This design was run with modified .lib files in place of the original ASAP7 PDK's. Gate delays, capacitances and power were changed (see the excerpt below), so these are not the results of the original ASAP7. The PDK's .lef, .gds and wire RC files are unchanged.

===== config.mk =====
export PLATFORM = asap7
export DESIGN_NAME = imem_loader
export DESIGN_NICKNAME = d
export VERILOG_FILES = /design/src/rtl/imem_loader_pkg.sv /design/src/rtl/imem_word_assembler.sv /design/src/rtl/imem_loader.sv
export SDC_FILE = /design/constraint.sdc
export NUM_CORES = 1
export LEC_CHECK = 0
export BUFFER_PORTS_ARGS = -buffer_cell BUFx3_ASAP7_75t_R
export CORE_MARGIN = 1
export CORE_UTILIZATION = 50
export CORNER = TC
export DETAILED_ROUTE_END_ITERATION = 10
export GPL_ROUTABILITY_DRIVEN = 0
export PLACE_DENSITY = 0.77
export SYNTH_ARGS = -nofsm -noshare
export SYNTH_HDL_FRONTEND = slang
export SYNTH_SLANG_ARGS = --single-unit
export TC_NLDM_LIB_FILES = /design/modified/asap7sc7p5t_AO_RVT_TT_nldm_211120.lib /design/modified/asap7sc7p5t_INVBUF_RVT_TT_nldm_220122.lib /design/modified/asap7sc7p5t_OA_RVT_TT_nldm_211120.lib /design/modified/asap7sc7p5t_SIMPLE_RVT_TT_nldm_211120.lib /design/modified/asap7sc7p5t_SEQ_RVT_TT_nldm_220123.lib

===== constraint.sdc =====
# times in ps, capacitances in fF
create_clock -name clk -period 980 [get_ports clk]
set_clock_uncertainty 5 [all_clocks]
set_input_delay 49 -clock clk [delete_from_list [all_inputs] [get_ports clk]]
set_output_delay 49 -clock clk [all_outputs]
set_load 0.5 [all_outputs]

===== src/rtl/imem_loader_pkg.sv =====
// -----------------------------------------------------------------------------
// imem_loader_pkg
// Shared types and constants for the instruction-memory loader.
//   state_t        : loader FSM states
//   HDR_BYTES      : bytes in the little-endian word-count header
//   BYTES_PER_WORD : stream bytes per 32-bit instruction word
// -----------------------------------------------------------------------------
package imem_loader_pkg;

  typedef enum logic [2:0] {
    IDLE,
    LEN0,
    LEN1,
    DATA,
    CSUM,
    DONE
  } state_t;

  localparam int HDR_BYTES      = 2;
  localparam int BYTES_PER_WORD = 4;

endpackage


===== src/rtl/imem_word_assembler.sv =====
// -----------------------------------------------------------------------------
// imem_word_assembler
// Collects stream bytes into little-endian 32-bit words.
// Ports:
//   clk, reset     : clock, synchronous active-high reset
//   i_clear        : synchronous clear of buffer and byte index (new load)
//   i_valid        : a byte is accepted this cycle
//   i_byte         : accepted byte
//   o_word_valid   : this cycle's byte completes a word (combinational)
//   o_word         : completed word {b3,b2,b1,b0}, valid with o_word_valid
// -----------------------------------------------------------------------------
module imem_word_assembler
  import imem_loader_pkg::*;
(
  input  logic        clk,
  input  logic        reset,
  input  logic        i_clear,
  input  logic        i_valid,
  input  logic [7:0]  i_byte,
  output logic        o_word_valid,
  output logic [31:0] o_word
);

  localparam int IDX_W = $clog2(BYTES_PER_WORD);
  localparam int BUF_W = 8 * (BYTES_PER_WORD - 1);

  logic [IDX_W-1:0] r_idx;
  logic [BUF_W-1:0] r_buf;

  // New bytes enter at the top and shift down, so after three bytes the
  // buffer already holds {b2,b1,b0} and the fourth byte lands in [31:24].
  // NOTE: sequential state uses non-blocking assignments so every flop samples
  // pre-edge values regardless of statement order.
  // NOTE: the data buffer is cleared with the index only to keep outputs
  // deterministic; its contents are never used before four fresh bytes arrive.
  always_ff @(posedge clk) begin
    if (reset || i_clear) begin
      r_idx <= '0;
      r_buf <= '0;
    end else if (i_valid) begin
      r_idx <= r_idx + IDX_W'(1);
      r_buf <= {i_byte, r_buf[BUF_W-1:8]};
    end
  end

  assign o_word_valid = i_valid && (r_idx == IDX_W'(BYTES_PER_WORD - 1));
  assign o_word       = {i_byte, r_buf};

endmodule


===== src/rtl/imem_loader.sv =====
// -----------------------------------------------------------------------------
// imem_loader
// Writer side of the instruction memory: receives a framed byte stream
// (2-byte LE word count N, N*4 LE instruction bytes[, checksum byte]) and
// writes words to sequential word addresses from 0 while holding the core.
// Optional feature macro: IMEM_LOADER_CHECKSUM_EN (adds CSUM state, csum_err).
// Ports:
//   clk, reset            : clock, synchronous active-high reset
//   start                 : arms a load (IDLE only)
//   in_data/in_valid      : stream byte and its valid
//   in_ready              : loader accepts a byte (state-only)
//   we_en/we_addr/we_data : instruction memory write port (word address)
//   cpu_hold              : core held for the duration of a load
//   done                  : one-cycle pulse at completion
//   overflow              : sticky, frame had more words than DEPTH
//   busy                  : not IDLE
//   csum_err              : sticky checksum mismatch (feature only)
// -----------------------------------------------------------------------------
module imem_loader
  import imem_loader_pkg::*;
#(
  parameter int DEPTH  = 256,
  parameter int ADDR_W = 8
) (
  input  logic              clk,
  input  logic              reset,
  input  logic              start,
  input  logic [7:0]        in_data,
  input  logic              in_valid,
  output logic              in_ready,
  output logic              we_en,
  output logic [ADDR_W-1:0] we_addr,
  output logic [31:0]       we_data,
  output logic              cpu_hold,
  output logic              done,
  output logic              overflow,
  output logic              busy
`ifdef IMEM_LOADER_CHECKSUM_EN
  ,
  output logic              csum_err
`endif
);

  localparam int LEN_W = 8 * HDR_BYTES;
  localparam logic [LEN_W:0] DEPTH_L = (LEN_W + 1)'(DEPTH);

`ifdef IMEM_LOADER_CHECKSUM_EN
  localparam state_t END_STATE = CSUM;
`else
  localparam state_t END_STATE = DONE;
`endif

  state_t            r_state;
  state_t            w_next;
  logic [LEN_W-1:0]  r_len;
  logic [LEN_W-1:0]  r_word_cnt;
  logic              r_we_en;
  logic [ADDR_W-1:0] r_we_addr;
  logic [31:0]       r_we_data;
  logic              r_overflow;

  logic              w_accept;
  logic              w_arm;
  logic              w_word_valid;
  logic [31:0]       w_word;
  logic              w_last_word;
  logic              w_in_range;
  logic              w_len_zero;

  assign w_accept = in_valid && in_ready;
  assign w_arm    = (r_state == IDLE) && start;

  // Widened by one bit so cnt+1 cannot wrap for N = 65535.
  assign w_last_word = ({1'b0, r_word_cnt} + (LEN_W + 1)'(1)) == {1'b0, r_len};
  assign w_in_range  = {1'b0, r_word_cnt} < DEPTH_L;
  // Header high byte is still on in_data when the N==0 decision is made.
  assign w_len_zero  = ({in_data, r_len[7:0]} == '0);

  imem_word_assembler u_asm (
    .clk          (clk),
    .reset        (reset),
    .i_clear      (w_arm),
    .i_valid      ((r_state == DATA) && w_accept),
    .i_byte       (in_data),
    .o_word_valid (w_word_valid),
    .o_word       (w_word)
  );

  // State register
  always_ff @(posedge clk) begin
    if (reset) r_state <= IDLE;
    else       r_state <= w_next;
  end

  // Next-state logic
  // NOTE: the default assignment first keeps this purely combinational;
  // any path that leaves w_next unassigned would infer a latch.
  always_comb begin
    w_next = r_state;
    case (r_state)
      IDLE:    if (start)    w_next = LEN0;
      LEN0:    if (w_accept) w_next = LEN1;
      LEN1:    if (w_accept) w_next = w_len_zero ? END_STATE : DATA;
      DATA:    if (w_word_valid && w_last_word) w_next = END_STATE;
      CSUM:    if (w_accept) w_next = DONE;
      DONE:    w_next = IDLE;
      default: w_next = IDLE;
    endcase
  end

  // State-decoded outputs
  always_comb begin
    in_ready = 1'b0;
    done     = 1'b0;
    busy     = (r_state != IDLE);
    cpu_hold = (r_state != IDLE);
    case (r_state)
      LEN0, LEN1, DATA, CSUM: in_ready = 1'b1;
      DONE:                   done     = 1'b1;
      default:                ;
    endcase
  end

  // Header, word counter and write port. Words past DEPTH are counted but
  // never written so the address cannot wrap onto loaded code.
  always_ff @(posedge clk) begin
    if (reset) begin
      r_len      <= '0;
      r_word_cnt <= '0;
      r_we_en    <= 1'b0;
      r_we_addr  <= '0;
      r_we_data  <= '0;
      r_overflow <= 1'b0;
    end else begin
      r_we_en <= 1'b0;
      if (w_arm) begin
        r_len      <= '0;
        r_word_cnt <= '0;
        r_overflow <= 1'b0;
      end
      if ((r_state == LEN0) && w_accept) r_len[7:0]  <= in_data;
      if ((r_state == LEN1) && w_accept) r_len[15:8] <= in_data;
      if (w_word_valid) begin
        r_word_cnt <= r_word_cnt + LEN_W'(1);
        if (w_in_range) begin
          r_we_en   <= 1'b1;
          r_we_addr <= r_word_cnt[ADDR_W-1:0];
          r_we_data <= w_word;
        end else begin
          r_overflow <= 1'b1;
        end
      end
    end
  end

`ifdef IMEM_LOADER_CHECKSUM_EN
  logic [7:0] r_csum;
  logic       r_csum_err;

  // Running XOR of data bytes only; header bytes are excluded.
  always_ff @(posedge clk) begin
    if (reset) begin
      r_csum     <= '0;
      r_csum_err <= 1'b0;
    end else if (w_arm) begin
      r_csum     <= '0;
      r_csum_err <= 1'b0;
    end else if (w_accept) begin
      if (r_state == DATA) r_csum <= r_csum ^ in_data;
      if ((r_state == CSUM) && (in_data != r_csum)) r_csum_err <= 1'b1;
    end
  end

  assign csum_err = r_csum_err;
`endif

  assign we_en    = r_we_en;
  assign we_addr  = r_we_addr;
  assign we_data  = r_we_data;
  assign overflow = r_overflow;

endmodule


===== asap7_excerpts/config.mk =====
# Excerpt of asap7/config.mk
# A value set with ?= is a default, which the design's own settings replace.
export DONT_USE_CELLS          = *x1p*_ASAP7* *xp*_ASAP7*
export DONT_USE_CELLS          += SDF* ICG*
export IO_PLACER_H             ?= M4
export IO_PLACER_V             ?= M5
export MIN_ROUTING_LAYER       ?= M2
export MIN_CLK_ROUTING_LAYER   ?= M4
export MAX_ROUTING_LAYER       ?= M7

===== asap7_excerpts/tech.lef =====
# Excerpt of asap7/lef/asap7_tech_1x_201209.lef
LAYER M2
  TYPE ROUTING ;
  DIRECTION HORIZONTAL ;
  WIDTH 0.018 ;
  PITCH 0.045 0.036 ;
END M2
LAYER M3
  TYPE ROUTING ;
  DIRECTION VERTICAL ;
  PITCH 0.036 ;
  WIDTH 0.018 ;
END M3
LAYER M4
  TYPE ROUTING ;
  DIRECTION HORIZONTAL ;
  PITCH 0.048 ;
  WIDTH 0.024 ;
END M4
LAYER M5
  TYPE ROUTING ;
  DIRECTION VERTICAL ;
  PITCH 0.048 ;
  WIDTH 0.024 ;
END M5
LAYER M6
  TYPE ROUTING ;
  DIRECTION HORIZONTAL ;
  PITCH 0.064 ;
  WIDTH 0.032 ;
END M6
LAYER M7
  TYPE ROUTING ;
  DIRECTION VERTICAL ;
  PITCH 0.064 ;
  WIDTH 0.032 ;
  TYPE ROUTING ;
  DIRECTION VERTICAL ;
END M7
# Excerpt of asap7/lef/asap7sc7p5t_28_R_1x_220121a.lef
SITE asap7sc7p5t
  CLASS CORE ;
  SIZE 0.054 BY 0.270 ;
END asap7sc7p5t

===== asap7_excerpts/setRC.tcl =====
# Excerpt of asap7/setRC.tcl
# Resistance in kohm and capacitance in fF, per um of wire. Final timing uses extracted values instead.
set_layer_rc -layer M2 -resistance 4.62311E-02 -capacitance 1.84542E-01
set_layer_rc -layer M3 -resistance 3.63251E-02 -capacitance 1.53955E-01
set_layer_rc -layer M4 -resistance 2.03083E-02 -capacitance 1.89434E-01
set_layer_rc -layer M5 -resistance 1.93005E-02 -capacitance 1.71593E-01
set_layer_rc -layer M6 -resistance 1.18619E-02 -capacitance 1.76146E-01
set_layer_rc -layer M7 -resistance 1.25311E-02 -capacitance 1.47030E-01
set_wire_rc -signal -resistance 3.23151E-02 -capacitance 1.73323E-01
set_wire_rc -clock -resistance 5.13971E-02 -capacitance 1.44549E-01

===== asap7_excerpts/modified/cells.lib =====
/* Modified .lib (not the original ASAP7 values) */
/* An excerpt, not the whole library; the values are the modified ones that the flow read. It holds,
   for a selection of cell families, the type with the most total area after synthesis of the first
   run. It also covers part of the worst setup path after layout of the first run. Some of that
   path's arcs have their delay table, with only the index points near the path's slews and loads.
   Where several tables fit an arc's edges, the slowest sets its delay; tables that set no delay on
   this path are left out. The other tables are samples, cut to their first index points. All files
   have the units and conditions of the first. Other cells, attributes and tables are omitted. */
/* /design/modified/asap7sc7p5t_AO_RVT_TT_nldm_211120.lib (modified) */
library (asap7sc7p5t_AO_RVT_TT_nldm_211120) {
  delay_model : table_lookup;
  capacitive_load_unit (1,ff);
  leakage_power_unit : "1pW";
  time_unit : "1ps";
  voltage_unit : "1V";
  nom_voltage : 0.7;
  lu_table_template (delay_template_7x7_x1) {
    variable_1 : input_net_transition;
    variable_2 : total_output_net_capacitance;
  }
  cell (AO21x1_ASAP7_75t_R) {
    area : 0.08748;
    leakage_power () {
      value : 112.84;
    }
    pin (Y) {
      direction : output;
      function : "(A1 * A2) + (B)";
      max_capacitance : 46.08;
      timing () {
        related_pin : "A2";
        timing_sense : positive_unate;
        timing_type : combinational;
        cell_fall (delay_template_7x7_x1) {
          index_1 ("20, 40");
          index_2 ("0.72, 1.44, 2.88");
          values ( \
            "29.64, 33.465, 40.0912", \
            "35.9106, 39.8998, 46.7567" \
          );
        }
      }
    }
    pin (A1) {
      direction : input;
      capacitance : 0.745074;
    }
    pin (A2) {
      direction : input;
      capacitance : 0.763827;
    }
    pin (B) {
      direction : input;
      capacitance : 0.764788;
    }
  }
}
/* /design/modified/asap7sc7p5t_INVBUF_RVT_TT_nldm_220122.lib (modified) */
library (asap7sc7p5t_INVBUF_RVT_TT_nldm_211120) {
  lu_table_template (delay_template_7x7_x1) {
    variable_1 : input_net_transition;
    variable_2 : total_output_net_capacitance;
  }
  cell (BUFx2_ASAP7_75t_R) {
    area : 0.0729;
    leakage_power () {
      value : 115.962;
    }
    pin (Y) {
      direction : output;
      function : "A";
      max_capacitance : 92.16;
      timing () {
        related_pin : "A";
        timing_sense : positive_unate;
        timing_type : combinational;
        cell_rise (delay_template_7x7_x1) {
          index_1 ("5, 10, 20");
          index_2 ("1.44, 2.88");
          values ( \
            "20.5669, 24.5936", \
            "22.7258, 26.668", \
            "26.6492, 30.618" \
          );
        }
      }
    }
    pin (A) {
      direction : input;
      capacitance : 0.518251;
    }
  }
  cell (INVx1_ASAP7_75t_R) {
    area : 0.04374;
    leakage_power () {
      value : 52.6936;
    }
    pin (Y) {
      direction : output;
      function : "!A";
      max_capacitance : 46.08;
      timing () {
        related_pin : "A";
        timing_sense : negative_unate;
        timing_type : combinational;
        cell_rise (delay_template_7x7_x1) {
          index_1 ("5, 10");
          index_2 ("0.72, 1.44, 2.88");
          values ( \
            "6.69994, 9.54601, 15.1082", \
            "8.43838, 11.2674, 16.7935" \
          );
        }
      }
    }
    pin (A) {
      direction : input;
      capacitance : 0.663323;
    }
  }
}
/* /design/modified/asap7sc7p5t_OA_RVT_TT_nldm_211120.lib (modified) */
library (asap7sc7p5t_OA_RVT_TT_nldm_211120) {
  lu_table_template (delay_template_7x7_x1) {
    variable_1 : input_net_transition;
    variable_2 : total_output_net_capacitance;
  }
  power_lut_template (power_template_7x7_x1) {
    variable_1 : input_transition_time;
    variable_2 : total_output_net_capacitance;
  }
  cell (OA211x2_ASAP7_75t_R) {
    area : 0.11664;
    leakage_power () {
      value : 139.432;
    }
    pin (Y) {
      direction : output;
      function : "(A1 * B * C) + (A2 * B * C)";
      max_capacitance : 92.16;
      timing () {
        related_pin : "A1";
        timing_sense : positive_unate;
        timing_type : combinational;
        cell_rise (delay_template_7x7_x1) {
          index_1 ("5, 10, 20");
          index_2 ("1.44, 2.88");
          values ( \
            "21.0999, 24.4578", \
            "22.23, 25.5921", \
            "24.7124, 28.0624" \
          );
        }
      }
      internal_power () {
        related_pin : "C";
        when : "(!A1 * A2 * B)";
        rise_power (power_template_7x7_x1) {
          index_1 ("5, 10, 20");
          index_2 ("1.44, 2.88, 5.76");
          values ( \
            "0.228064, 0.235555, 0.245126", \
            "0.225675, 0.233335, 0.243564", \
            "0.223974, 0.231046, 0.24066" \
          );
        }
      }
    }
    pin (A1) {
      direction : input;
      capacitance : 0.47833;
    }
    pin (A2) {
      direction : input;
      capacitance : 0.50657;
    }
    pin (B) {
      direction : input;
      capacitance : 0.385936;
    }
    pin (C) {
      direction : input;
      capacitance : 0.396365;
    }
  }
}
/* /design/modified/asap7sc7p5t_SIMPLE_RVT_TT_nldm_211120.lib (modified) */
library (asap7sc7p5t_SIMPLE_RVT_TT_nldm_211120) {
  lu_table_template (delay_template_7x7_x1) {
    variable_1 : input_net_transition;
    variable_2 : total_output_net_capacitance;
  }
  power_lut_template (power_template_7x7_x1) {
    variable_1 : input_transition_time;
    variable_2 : total_output_net_capacitance;
  }
  cell (AND3x1_ASAP7_75t_R) {
    area : 0.08748;
    leakage_power () {
      value : 116.882;
    }
    pin (Y) {
      direction : output;
      function : "(A * B * C)";
      max_capacitance : 46.08;
      timing () {
        related_pin : "A";
        timing_sense : positive_unate;
        timing_type : combinational;
        cell_rise (delay_template_7x7_x1) {
          index_1 ("5, 10");
          index_2 ("0.72, 1.44");
          values ( \
            "19.4938, 22.8602", \
            "20.6471, 24.0555" \
          );
        }
      }
    }
    pin (A) {
      direction : input;
      capacitance : 0.695911;
    }
    pin (B) {
      direction : input;
      capacitance : 0.652558;
    }
    pin (C) {
      direction : input;
      capacitance : 0.651702;
    }
  }
  cell (NAND2x1_ASAP7_75t_R) {
    area : 0.08748;
    leakage_power () {
      value : 117.694;
    }
    pin (Y) {
      direction : output;
      function : "(!A) + (!B)";
      max_capacitance : 46.08;
      timing () {
        related_pin : "A";
        timing_sense : negative_unate;
        timing_type : combinational;
        cell_rise (delay_template_7x7_x1) {
          index_1 ("5, 10, 20");
          index_2 ("0.72, 1.44, 2.88");
          values ( \
            "13.0751, 16.81, 24.0947", \
            "15.2365, 19.094, 26.3544", \
            "19.8459, 23.6307, 30.981" \
          );
        }
      }
      internal_power () {
        related_pin : "B";
        rise_power (power_template_7x7_x1) {
          index_1 ("5, 10");
          index_2 ("0.72, 1.44, 2.88");
          values ( \
            "0.213285, 0.221769, 0.228641", \
            "0.204894, 0.211541, 0.21923" \
          );
        }
      }
    }
    pin (A) {
      direction : input;
      capacitance : 1.21793;
    }
    pin (B) {
      direction : input;
      capacitance : 1.21811;
    }
  }
  cell (NOR2x1_ASAP7_75t_R) {
    area : 0.08748;
    leakage_power () {
      value : 105.861;
    }
    pin (Y) {
      direction : output;
      function : "(!A * !B)";
      max_capacitance : 46.08;
      timing () {
        related_pin : "A";
        timing_sense : negative_unate;
        timing_type : combinational;
        cell_rise (delay_template_7x7_x1) {
          index_1 ("5, 10");
          index_2 ("0.72, 1.44");
          values ( \
            "9.59102, 12.4904", \
            "11.1448, 14.0671" \
          );
        }
      }
    }
    pin (A) {
      direction : input;
      capacitance : 0.991346;
    }
    pin (B) {
      direction : input;
      capacitance : 1.00701;
    }
  }
  cell (OR3x1_ASAP7_75t_R) {
    area : 0.08748;
    leakage_power () {
      value : 107.677;
    }
    pin (Y) {
      direction : output;
      function : "(A) + (B) + (C)";
      max_capacitance : 46.08;
      timing () {
        related_pin : "A";
        timing_sense : positive_unate;
        timing_type : combinational;
        cell_fall (delay_template_7x7_x1) {
          index_1 ("80, 160, 320");
          index_2 ("5.76, 11.52, 23.04");
          values ( \
            "84.939, 110.657, 160.55", \
            "100.876, 127.116, 177.248", \
            "125.466, 151.422, 201.635" \
          );
        }
      }
    }
    pin (A) {
      direction : input;
      capacitance : 0.591509;
    }
    pin (B) {
      direction : input;
      capacitance : 0.553062;
    }
    pin (C) {
      direction : input;
      capacitance : 0.553348;
    }
  }
  cell (OR4x1_ASAP7_75t_R) {
    area : 0.10206;
    pin (Y) {
      direction : output;
      function : "(A) + (B) + (C) + (D)";
      max_capacitance : 46.08;
      timing () {
        related_pin : "C";
        timing_sense : positive_unate;
        timing_type : combinational;
        cell_fall (delay_template_7x7_x1) {
          index_1 ("20, 40, 80, 160");
          index_2 ("1.44, 2.88, 5.76, 11.52, 23.04");
          values ( \
            "57.3624, 66.1256, 80.8157, 107.023, 157.195", \
            "62.4765, 71.2255, 85.8862, 112.139, 162.259", \
            "70.702, 79.7926, 94.8004, 121.187, 171.367", \
            "82.7952, 92.2906, 107.685, 134.48, 185.206" \
          );
        }
      }
    }
    pin (A) {
      direction : input;
      capacitance : 0.596175;
    }
    pin (B) {
      direction : input;
      capacitance : 0.551855;
    }
    pin (C) {
      direction : input;
      capacitance : 0.547777;
    }
    pin (D) {
      direction : input;
      capacitance : 0.567232;
    }
  }
  cell (OR5x1_ASAP7_75t_R) {
    area : 0.11664;
    pin (Y) {
      direction : output;
      function : "(A) + (B) + (C) + (D) + (E)";
      max_capacitance : 46.08;
      timing () {
        related_pin : "C";
        timing_sense : positive_unate;
        timing_type : combinational;
        cell_fall (delay_template_7x7_x1) {
          index_1 ("20, 40, 80");
          index_2 ("0.72, 1.44");
          values ( \
            "61.3952, 67.4294", \
            "66.5298, 72.5961", \
            "75.0135, 81.2675" \
          );
        }
      }
    }
    pin (A) {
      direction : input;
      capacitance : 0.516661;
    }
    pin (B) {
      direction : input;
      capacitance : 0.469667;
    }
    pin (C) {
      direction : input;
      capacitance : 0.468006;
    }
    pin (D) {
      direction : input;
      capacitance : 0.468636;
    }
    pin (E) {
      direction : input;
      capacitance : 0.505944;
    }
  }
  cell (XNOR2x1_ASAP7_75t_R) {
    area : 0.17496;
    pin (Y) {
      direction : output;
      function : "(A * B) + (!A * !B)";
      max_capacitance : 46.08;
      timing () {
        related_pin : "A";
        timing_sense : positive_unate;
        timing_type : combinational;
        when : "B";
        cell_fall (delay_template_7x7_x1) {
          index_1 ("80, 160, 320");
          index_2 ("0.72, 1.44");
          values ( \
            "34.9589, 37.428", \
            "44.7914, 47.507", \
            "57.8257, 60.9229" \
          );
        }
      }
    }
    pin (A) {
      direction : input;
      capacitance : 1.88425;
    }
    pin (B) {
      direction : input;
      capacitance : 1.88027;
    }
  }
  cell (XNOR2x2_ASAP7_75t_R) {
    area : 0.16038;
    leakage_power () {
      value : 347.709;
    }
    pin (Y) {
      direction : output;
      function : "(A * B) + (!A * !B)";
      max_capacitance : 92.16;
    }
    pin (A) {
      direction : input;
      capacitance : 1.20609;
    }
    pin (B) {
      direction : input;
      capacitance : 1.16603;
    }
  }
}
/* /design/modified/asap7sc7p5t_SEQ_RVT_TT_nldm_220123.lib (modified) */
library (asap7sc7p5t_SEQ_RVT_TT_nldm_220123) {
  lu_table_template (delay_template_7x7) {
    variable_1 : input_net_transition;
    variable_2 : total_output_net_capacitance;
  }
  power_lut_template (passive_power_template_7x1) {
    variable_1 : input_transition_time;
  }
  cell (DFFHQNx1_ASAP7_75t_R) {
    area : 0.2916;
    leakage_power () {
      value : 349.2;
    }
    pin (QN) {
      direction : output;
      function : "IQN";
      max_capacitance : 46.08;
      timing () {
        related_pin : "CLK";
        timing_sense : non_unate;
        timing_type : rising_edge;
        cell_fall (delay_template_7x7) {
          index_1 ("20, 40, 80");
          index_2 ("5.76, 11.52");
          values ( \
            "83.2587, 105.749", \
            "89.3953, 111.903", \
            "97.8413, 120.339" \
          );
        }
      }
    }
    pin (CLK) {
      direction : input;
      capacitance : 0.555441;
      internal_power () {
        when : "(!D * !QN)";
        fall_power (passive_power_template_7x1) {
          index_1 ("5, 10, 20");
          values ( \
            "0.614006, 0.610333, 0.604021" \
          );
        }
      }
    }
    pin (D) {
      direction : input;
      capacitance : 0.653822;
    }
    ff (IQN,IQNN) {
      clocked_on : "CLK";
      next_state : "!D";
    }
  }
}

(results with the modified .lib)
Cells and area after synthesis of the first run, for the excerpt's cell types
{"cell": "DFFHQNx1", "n": 103, "area_um2": 30.035}
{"cell": "OA211x2", "n": 68, "area_um2": 7.932}
{"cell": "NAND2x1", "n": 58, "area_um2": 5.074}
{"cell": "AO21x1", "n": 57, "area_um2": 4.986}
{"cell": "INVx1", "n": 89, "area_um2": 3.893}
{"cell": "BUFx2", "n": 44, "area_um2": 3.208}
{"cell": "OR3x1", "n": 27, "area_um2": 2.362}
{"cell": "NOR2x1", "n": 25, "area_um2": 2.187}
{"cell": "OR4x1", "n": 13, "area_um2": 1.327}
{"cell": "XNOR2x2", "n": 8, "area_um2": 1.283}
{"cell": "AND3x1", "n": 12, "area_um2": 1.050}
{"cell": "OR5x1", "n": 6, "area_um2": 0.700}
{"cell": "XNOR2x1", "n": 2, "area_um2": 0.350}
{"cell": "other types (20)", "n": 89, "area_um2": 10.702}
{"cell": "total", "n": 601, "area_um2": 75.087}

Worst setup path after layout of the first run, arc by arc
Loads are pin plus wire capacitance. Wire resistance can move a delay away from a plain table lookup.
{"block": "layout_path_start", "path_kind": "flip-flop to flip-flop", "launch_clock_arrival_ps": 82.2}
{"cell": "DFFHQNx1", "arc": "CLK -> QN", "edge_in_out": "rise -> fall", "wire_delay_in_ps": 0.0, "in_slew_ps": 38.1, "load_fF": 9.07, "cell_delay_ps": 101.0}
{"cell": "OR4x1", "arc": "C -> Y", "edge_in_out": "fall -> fall", "wire_delay_in_ps": 1.2, "in_slew_ps": 85.6, "load_fF": 12.10, "cell_delay_ps": 123.7}
{"cell": "OR3x1", "arc": "A -> Y", "edge_in_out": "fall -> fall", "wire_delay_in_ps": 1.8, "in_slew_ps": 125.5, "load_fF": 9.33, "cell_delay_ps": 109.4}
{"cell": "XNOR2x1", "arc": "A -> Y", "edge_in_out": "fall -> fall", "wire_delay_in_ps": 1.4, "in_slew_ps": 98.8, "load_fF": 0.65, "cell_delay_ps": 37.0}
{"cell": "OR5x1", "arc": "C -> Y", "edge_in_out": "fall -> fall", "wire_delay_in_ps": 0.1, "in_slew_ps": 21.7, "load_fF": 0.64, "cell_delay_ps": 61.1}
{"cell": "OR4x1", "arc": "C -> Y", "edge_in_out": "fall -> fall", "wire_delay_in_ps": 0.1, "in_slew_ps": 20.2, "load_fF": 2.45, "cell_delay_ps": 63.3}
{"cell": "AO21x1", "arc": "A2 -> Y", "edge_in_out": "fall -> fall", "wire_delay_in_ps": 0.4, "in_slew_ps": 35.6, "load_fF": 0.70, "cell_delay_ps": 34.4}
{"block": "layout_path_end", "arrival_time_ps": 617.3, "t_required_ps": 1057.4, "path_slack_ps": 440.2}

(results with the modified .lib)
==> results, run 1 <==
- The flow ran to the end, and the final reports show no timing, DRC or antenna violations.
- In the global route stage, overall resource usage came out at 8.54%.
- The deepest clock path buffer count is 2.
- The count of buffers added on input and output ports is 57.
- The total placed cells including tap cells is 701.
- Power spread over the standard cell area amounts to 3100 mW/mm^2.
- 58 I/O pins were placed.
- The internal portion of the total power is 0.183 mW.
- The number of global-route vias before repair is 4773.
- The number of clock buffers added by TritonCTS is 9.
- The detailed router's first-iteration violation count is 150.
- Based on the critical path, the design can be clocked at up to 1.85 GHz.
- The worst pin sits at a relative slew slack of 21.9%.
- The worst path needs 540 ps of the cycle, external delays included.
- The post-synthesis instance area is 75.1 um^2.
- The number of violations of the max-capacitance limit is 0.
- After global routing the overflow that remains totals 0.
- The transition at the pin with the smallest max-transition slack is 250 ps.
- STA classifies the critical path startpoint as a register.
- Net switching is 27.4% of the power.
- Once detailed placement completed, the half-perimeter wirelength came to 982 um.
- The most frequently used flop master after synthesis is DFFHQNx1.
- The core area is 148 um^2.
- Clock-pin slew was measured on the worst setup and hold paths at 41 ps.
- The setup violation total in the final timing report is 0.
- After synthesis, the share of flip-flops with an asynchronous set or reset is 0%.
- The area growth from synthesis to layout is 8.50%.
- Setup repair after global routing left no endpoint under its margin.
- Adding up every negative setup slack in the final design gives 0 ps.
- The synthesized area per cell is 0.125 um^2.
- The count of warnings emitted by yosys is 1.
- The min-delay analysis places its worst path in the category input port to register.
- The clock net in this run drives a total of 103 sinks.
- The final critical path takes up 55.1% of the cycle.
- Row generation in the floorplan step produced 45 rows.
- The number of antenna diodes in the final layout is 0.
- The number of max-slew violations in the final report came to 0.
- The number of distinct library cell variants in the gate-level netlist after synthesis is 33.
- For the worst-skew pair, the clock arrives at the later sink with an insertion delay of 84 ps.
- The number of stages on the worst hold path is 3.
- The share of layout cells above drive strength 1 is 32.1%.
- The first global-routing pass estimated 2300 um of wire.
- The post-layout net count is 642.
- The overall via count from detail_route is 5229.
- In this run the vertical extent of the chip is 14.3 um.
- The switching power is 0.0692 mW.
- STA puts the critical path data required time at 1057 ps.
- The level count of the clock H-tree is 3.
- Entering global routing, the biggest net connects 56 pins.
- The number of endpoints with negative hold slack in the final report is 0.
- The floorplan step defined a die boundary enclosing 203 um^2.
- The post-route DRC violation count is 0.
- The initial utilization of the core area, before any placement, comes to 50.6%.
- In this run, synthesis produced a sequential element count of 103.
- After detailed routing, the average wire length per cell comes to 1.97 um.
- Of the total power, the clock network draws 33.3%.
- After synthesis, flip-flops and latches occupy 40.0% of the total area.
- The M3 wirelength from detailed routing is 675 um.
- The buffer type at the clock tree root is BUFx4.
- The TritonCTS clock tree is built.
- The post-CTS setup-driven buffer insertion count is 0.
- In the final routing, the length of wire on M2 measures 591 um.
- The combinational power share is 12.1%.
- Counting cells, the worst reg-to-reg path comes to 6.
- The final cell count without fillers is 725.
- The number of resized instances in the post-cts repair step is 0.
- VDD sags by at most 958 uV.
- The synthesized netlist cell count is 601.
- The number of filler cells placed in the layout is 775.
- The die is 14.3 um wide.
- STA puts the critical path data arrival time at 617 ps.
- In this run the worst path has a maximum fanout of 13.
- In this run the static leakage power is 94.8 nW.
- Dividing the detail-routed via count by the number of cells gives 7.21.
- The detail route stage leaves a number of antenna-violating nets equal to 0.
- In this run, post-CTS hold repair placed 8 buffers.
- The kind of critical path is register to register.
- The number of nets handed over by synthesis was 613.
- Across the whole layout, storage elements account for 30.0 um^2.
- The area taken by multi-input logic gates is 37.0 um^2.
- The number of detailed-routing iterations run before antenna repair is 4.
- The total length of routed wires is 1430 um.
- The endpoint type of the worst setup path is a register.
- The relative contribution of sequential cells to total power is 54.5%.
- The routed wire length on M4 is 127 um.
-- cells in the mapped netlist (4+ instances only) --
cell	count	area, um^2
XOR2x2	8	1.28
OR5x1	6	0.700
AND2x2	8	0.700
OA211x2	68	7.93
INVx1	89	3.89
OR4x1	13	1.33
OR3x1	27	2.36
OR2x2	6	0.525
AO21x1	57	4.99
XNOR2x2	8	1.28
AND3x1	12	1.05
DFFHQNx1	103	30.0
OA21x2	16	1.63
NAND2x1	58	5.07
OAI21x1	6	0.700
AND4x1	4	0.408
AOI21x1	15	1.75
BUFx2	44	3.21
NOR2x1	25	2.19
-- metrics by stage --
step	power [mW]	hold slack, ps	utilization (%)	cell area (um^2)	setup slack [ps]
3_3_place_gp	0.173	64.4	53.3	79.0	463
3_5_place_dp	0.174	66.2	53.3	79.0	452
6_report	0.253	7.71	54.9	81.5	440
2_1_floorplan	0.170	57.1	-	75.1	565
4_1_cts	0.253	6.19	54.9	81.5	445
5_1_grt	0.258	2.40	54.9	81.5	426
-- area by class of cell --
type | count | area share (%)
Sequential cell | 103 | 36.9
Tap cell | 90 | 3.22
Clock buffer | 12 | 1.77
Multi-Input combinational cell | 357 | 45.4
Clock inverter | 4 | 0.555
Inverter | 89 | 4.78
Timing Repair Buffer | 70 | 7.37
-- logic make-up (layout without fill, tap and decap cells) --
kind of cell / count (synthesis) / after routing / synth area share, %
buf+inv: 141 / 175 / 10.7
compound gates: 173 / 173 / 25.0
xor+xnor: 18 / 18 / 3.88
simple gates: 166 / 166 / 20.5
flops: 103 / 103 / 40.0
-- critical path, cell delays in order (launching register included) --
cell and delay, ps:
DFFHQNx1 101, OR4x1 124, OR3x1 109, XNOR2x1 37, OR5x1 61, OR4x1 63, AO21x1 34
-- path summary, 6_finish.rpt --
| path | start | endpoint | slack, ps |
|---|---|---|---|
| max reg2reg | r_word_cnt[2]$_SDFFE_PP0P_ | r_state[1]$_SDFFE_PP0P_ | 440 |
| min reg2reg | u_asm.r_idx[1]$_SDFFE_PP0P_ | u_asm.r_idx[1]$_SDFFE_PP0P_ | 65 |
| max | r_word_cnt[2]$_SDFFE_PP0P_ | r_state[1]$_SDFFE_PP0P_ | 440 |
| min | in_data[5] | u_asm.r_buf[21]$_SDFFE_PP0P_ | 8 |
-- layer usage --
metal  GRT usage [%]  vias up  share of wire [%]
M6                 0        0                  0
M2              20.8     2831                 41
M1                 -     2079                  -
M7                 0        -                  0
M5              2.73        0                2.4
M4              1.85       39                8.9
M3              16.3      280                 47
-- cells in the final DEF, fill, tap and decap left out, types with 4 or more instances in the layout --
master	n
OR3x1	27
AOI21x1	15
AND2x2	8
NOR2x1	25
AO21x1	57
AND3x1	12
BUFx4	11
INVx1	89
OR4x1	13
AND4x1	4
XOR2x2	8
OAI21x1	6
OR2x2	6
DFFHQNx1	103
OA21x2	16
OR5x1	6
NAND2x1	58
XNOR2x2	8
OA211x2	68
BUFx2	8
BUFx3	62
-- power groups by stage --
stage / combinational (mW) / clock [mW] / sequential [mW]
floorplan: 0.0268 / 0 / 0.143
global placement: 0.0295 / 0 / 0.144
detailed placement: 0.0299 / 0 / 0.144
CTS: 0.0306 / 0.0846 / 0.138
global route: 0.0319 / 0.0881 / 0.138
finish: 0.0306 / 0.0842 / 0.138
-- state kept, by name (all words and copies together) (netlist names) --
register     count
we_addr          8
r_word_cnt      16
r_len           16
u_asm.r_idx      2
overflow         1
we_data         32
we_en            1
r_state          3
u_asm.r_buf     24
(Power assumes the default switching activity.)
==> run 2, diff against run 1 <==
==> constraint.sdc (replaced) <==
# times in ps, capacitances in fF
create_clock -name clk -period 510 [get_ports clk]
set_clock_uncertainty 5 [all_clocks]
set_input_delay 25.5 -clock clk [delete_from_list [all_inputs] [get_ports clk]]
set_output_delay 25.5 -clock clk [all_outputs]
set_load 0.5 [all_outputs]
(results with the modified .lib)
==> results, run 2 (same netlist as run 1, synthesis figures left out) <==
- The combined global-route utilization of all metal layers is 8.95%.
- Timing analysis after detailed placement gives a worst setup slack of 52.7 ps.
- The deepest clock path buffer count is 2.
- For the pin with the worst max-slew slack, the measured transition is 151 ps.
- The effective utilization at floorplan is 50.6%.
- The endpoint type of the worst setup path is a register.
- The flow ran to the end, and the final reports show no timing, DRC or antenna violations.
- The source of the worst register-to-register timing path is r_word_cnt[3]$_SDFFE_PP0P_.
- The depth of the worst register-to-register path is 7.
- The sequential standard cell area is 30.0 um^2.
- Counting tap cells, the placed design contains a total of 712 instances.
- From synthesis to final layout, the design area changed by 11.6%.
- The number of endpoints with negative hold slack in the final report is 0.
- The worst slew margin relative to its limit is 52.7%.
- Subtracting the final worst setup slack from the clock period gives 464 ps.
- After detailed routing, the number of remaining DRC violations is 0.
- For this run, the detailed router's first-pass iteration total came to 4.
- The startpoint type of the worst setup path is a register.
- After clock tree synthesis, the clock-pin slew on the worst setup and hold paths is 38 ps.
- The die covers 203 um^2.
- The total congestion overflow after global routing is 0.
- The first global-routing pass estimated 2390 um of wire.
- The delay contributed by the slowest stage of the critical path is 96 ps.
- For this design, the slowest cell found on the critical path is OR4x1.
- The kind of critical path is register to register.
- The M3 wirelength from detailed routing is 703 um.
- The number of hold buffers added after CTS was 26.
- The boundary pin count is 58.
- The tree built by TritonCTS fans out to 103 sinks.
- The worst register-to-register path ends at r_state[1]$_SDFFE_PP0P_.
- The number of flip-flops under the largest register name is 32.
- In the layout the commonest cells are 103 x DFFHQNx1, 89 x INVx1, 72 x BUFx3.
- The data required time of the worst path is 588 ps.
- The die extent in y is 14.3 um.
- The reported leakage power is 97.7 nW.
- The worst-case IR drop observed on VDD is 1720 uV.
- The count of cells in the finished layout, fillers not included, comes to 755.
- The total of buffers placed on input and output ports is 57.
- The number of max-slew violations in the final report is 0.
- Setup violations remaining at the end of the flow were counted as 0.
- For this design the ratio of total power to cell area is 5800 mW/mm^2.
- The core occupancy in the finished layout is 56.5%.
- The accumulated negative setup slack is 0 ps.
- The source-to-sink clock delay at the later pin of the worst-skew pair is 83 ps.
- The end point of the critical path is r_state[1]$_SDFFE_PP0P_.
- The routed wire length on M4 is 148 um.
- The largest fanout of any net on the critical path is 9.
- The maximum frequency from static timing analysis is 2.15 GHz.
- The post-detailed-route count of antenna-violating nets is 0.
- Cells with a size suffix above 1 make up 35.2% of the layout.
- Across the run, the number of max-cap violations was 0.
- After detailed routing, the number of vias per cell comes to 7.08.
- The critical path goes through OR4x1 -> BUFx3 -> OA211x2 -> OR4x1 -> OR5x1 -> OR4x1 -> AO21x1.
- Setup repair after global routing left no endpoint under its margin.
- By instance count, the cell type seen most on the critical path is OR4x1.
- The initialized floorplan defines 45 standard-cell rows.
- The most critical setup path has its startpoint at r_word_cnt[3]$_SDFFE_PP0P_.
- The total length of routed wires is 1500 um.
- The level count of the clock H-tree is 3.
- Once the clock tree was built, the setup fixing pass inserted 0 buffers.
- The filler cells instantiated in the layout total 768.
- The post-layout net count is 672.
- The buffer type at the clock tree root is BUFx4.
- The setup slack after layout is 45.7 ps.
- The area taken by multi-input logic gates is 37.0 um^2.
- TritonCTS built the clock tree.
- The number of global-route vias before repair is 4938.
- Detailed placement finished with a half-perimeter wire length of 1030 um.
- The class of the tightest hold or removal check is input port to register.
- The detailed router's first-iteration violation count is 184.
- Dividing the detail-routed wire length by the instance count gives 1.98 um.
- Leaving out fill and tap cells, the most frequent cell in the layout is DFFHQNx1.
- Of the available clock period, the critical path in the final layout requires 91.0%.
- In the final routing, the length of wire on M2 measures 603 um.
- The number of clock buffers inserted by TritonCTS is 9.
- The number of resized instances in the post-cts repair step is 0.
- Entering global routing, the biggest net connects 51 pins.
- The total power consumption of the routed design is 0.486 mW.
- The overall via count from detail_route is 5345.
- Across all register-to-register paths, the minimum setup slack is 46 ps.
- The final antenna diode count is 0.
- STA puts the critical path data arrival time at 542 ps.
- The core area is 148 um^2.
- In this run the horizontal extent of the chip is 14.3 um.
run 2: how the worst min path moves through the flow:
stage | startpoint | endpoint | slack [ps] | cells after the start
5_1_grt | start | r_state[0]$_SDFFE_PP0P_ | 7 | 5
6_report | in_data[4] | we_data[28]$_SDFFE_PP0P_ | 13 | 4
3_3_place_gp | in_data[0] | we_data[24]$_SDFFE_PP0P_ | 59 | 2
2_1_floorplan | in_data[0] | u_asm.r_buf[16]$_SDFFE_PP0P_ | 34 | 1
3_5_place_dp | in_data[1] | u_asm.r_buf[17]$_SDFFE_PP0P_ | 60 | 2
4_1_cts | in_valid | r_state[0]$_SDFFE_PP0P_ | 2 | 4
run 2: critical path: cells and delay by family, from the launching register on:
kind	cells	cell delay, ps
buf+inv	1	52
simple gates	4	261
compound gates	2	62
flops	1	83
run 2: report_power, final:
part / switching, mW / internal, mW
logic: 0.0350 / 0.0285
registers: 0.00529 / 0.259
clock network: 0.0909 / 0.0667
total: 0.131 / 0.355
run 2: layer usage:
layer,vias up,part of all wire (%),track usage (%)
M7,-,0,0
M3,310,47,17.0
M5,0,2.6,2.75
M4,43,9.9,2.73
M1,2139,-,-
M6,0,0,0
M2,2853,40,21.2
run 2: per-stage QoR:
| stage | instance area [um^2] | hold WS, ps |
|---|---|---|
| 6_report | 83.8 | 12.7 |
| 4_1_cts | 83.7 | 1.74 |
| 2_1_floorplan | 75.1 | 33.6 |
| 3_3_place_gp | 80.0 | 59.4 |
| 5_1_grt | 83.8 | 6.51 |
| 3_5_place_dp | 80.0 | 59.7 |
run 2: layout make-up:
type	instances	share of cell area, %
flip-flops and latches	103	35.8
well taps	90	3.13
multi-input cells	357	44.2
clock buffers	12	1.77
repair buffers	100	10.0
clock inverters	4	0.400
inverters	89	4.65
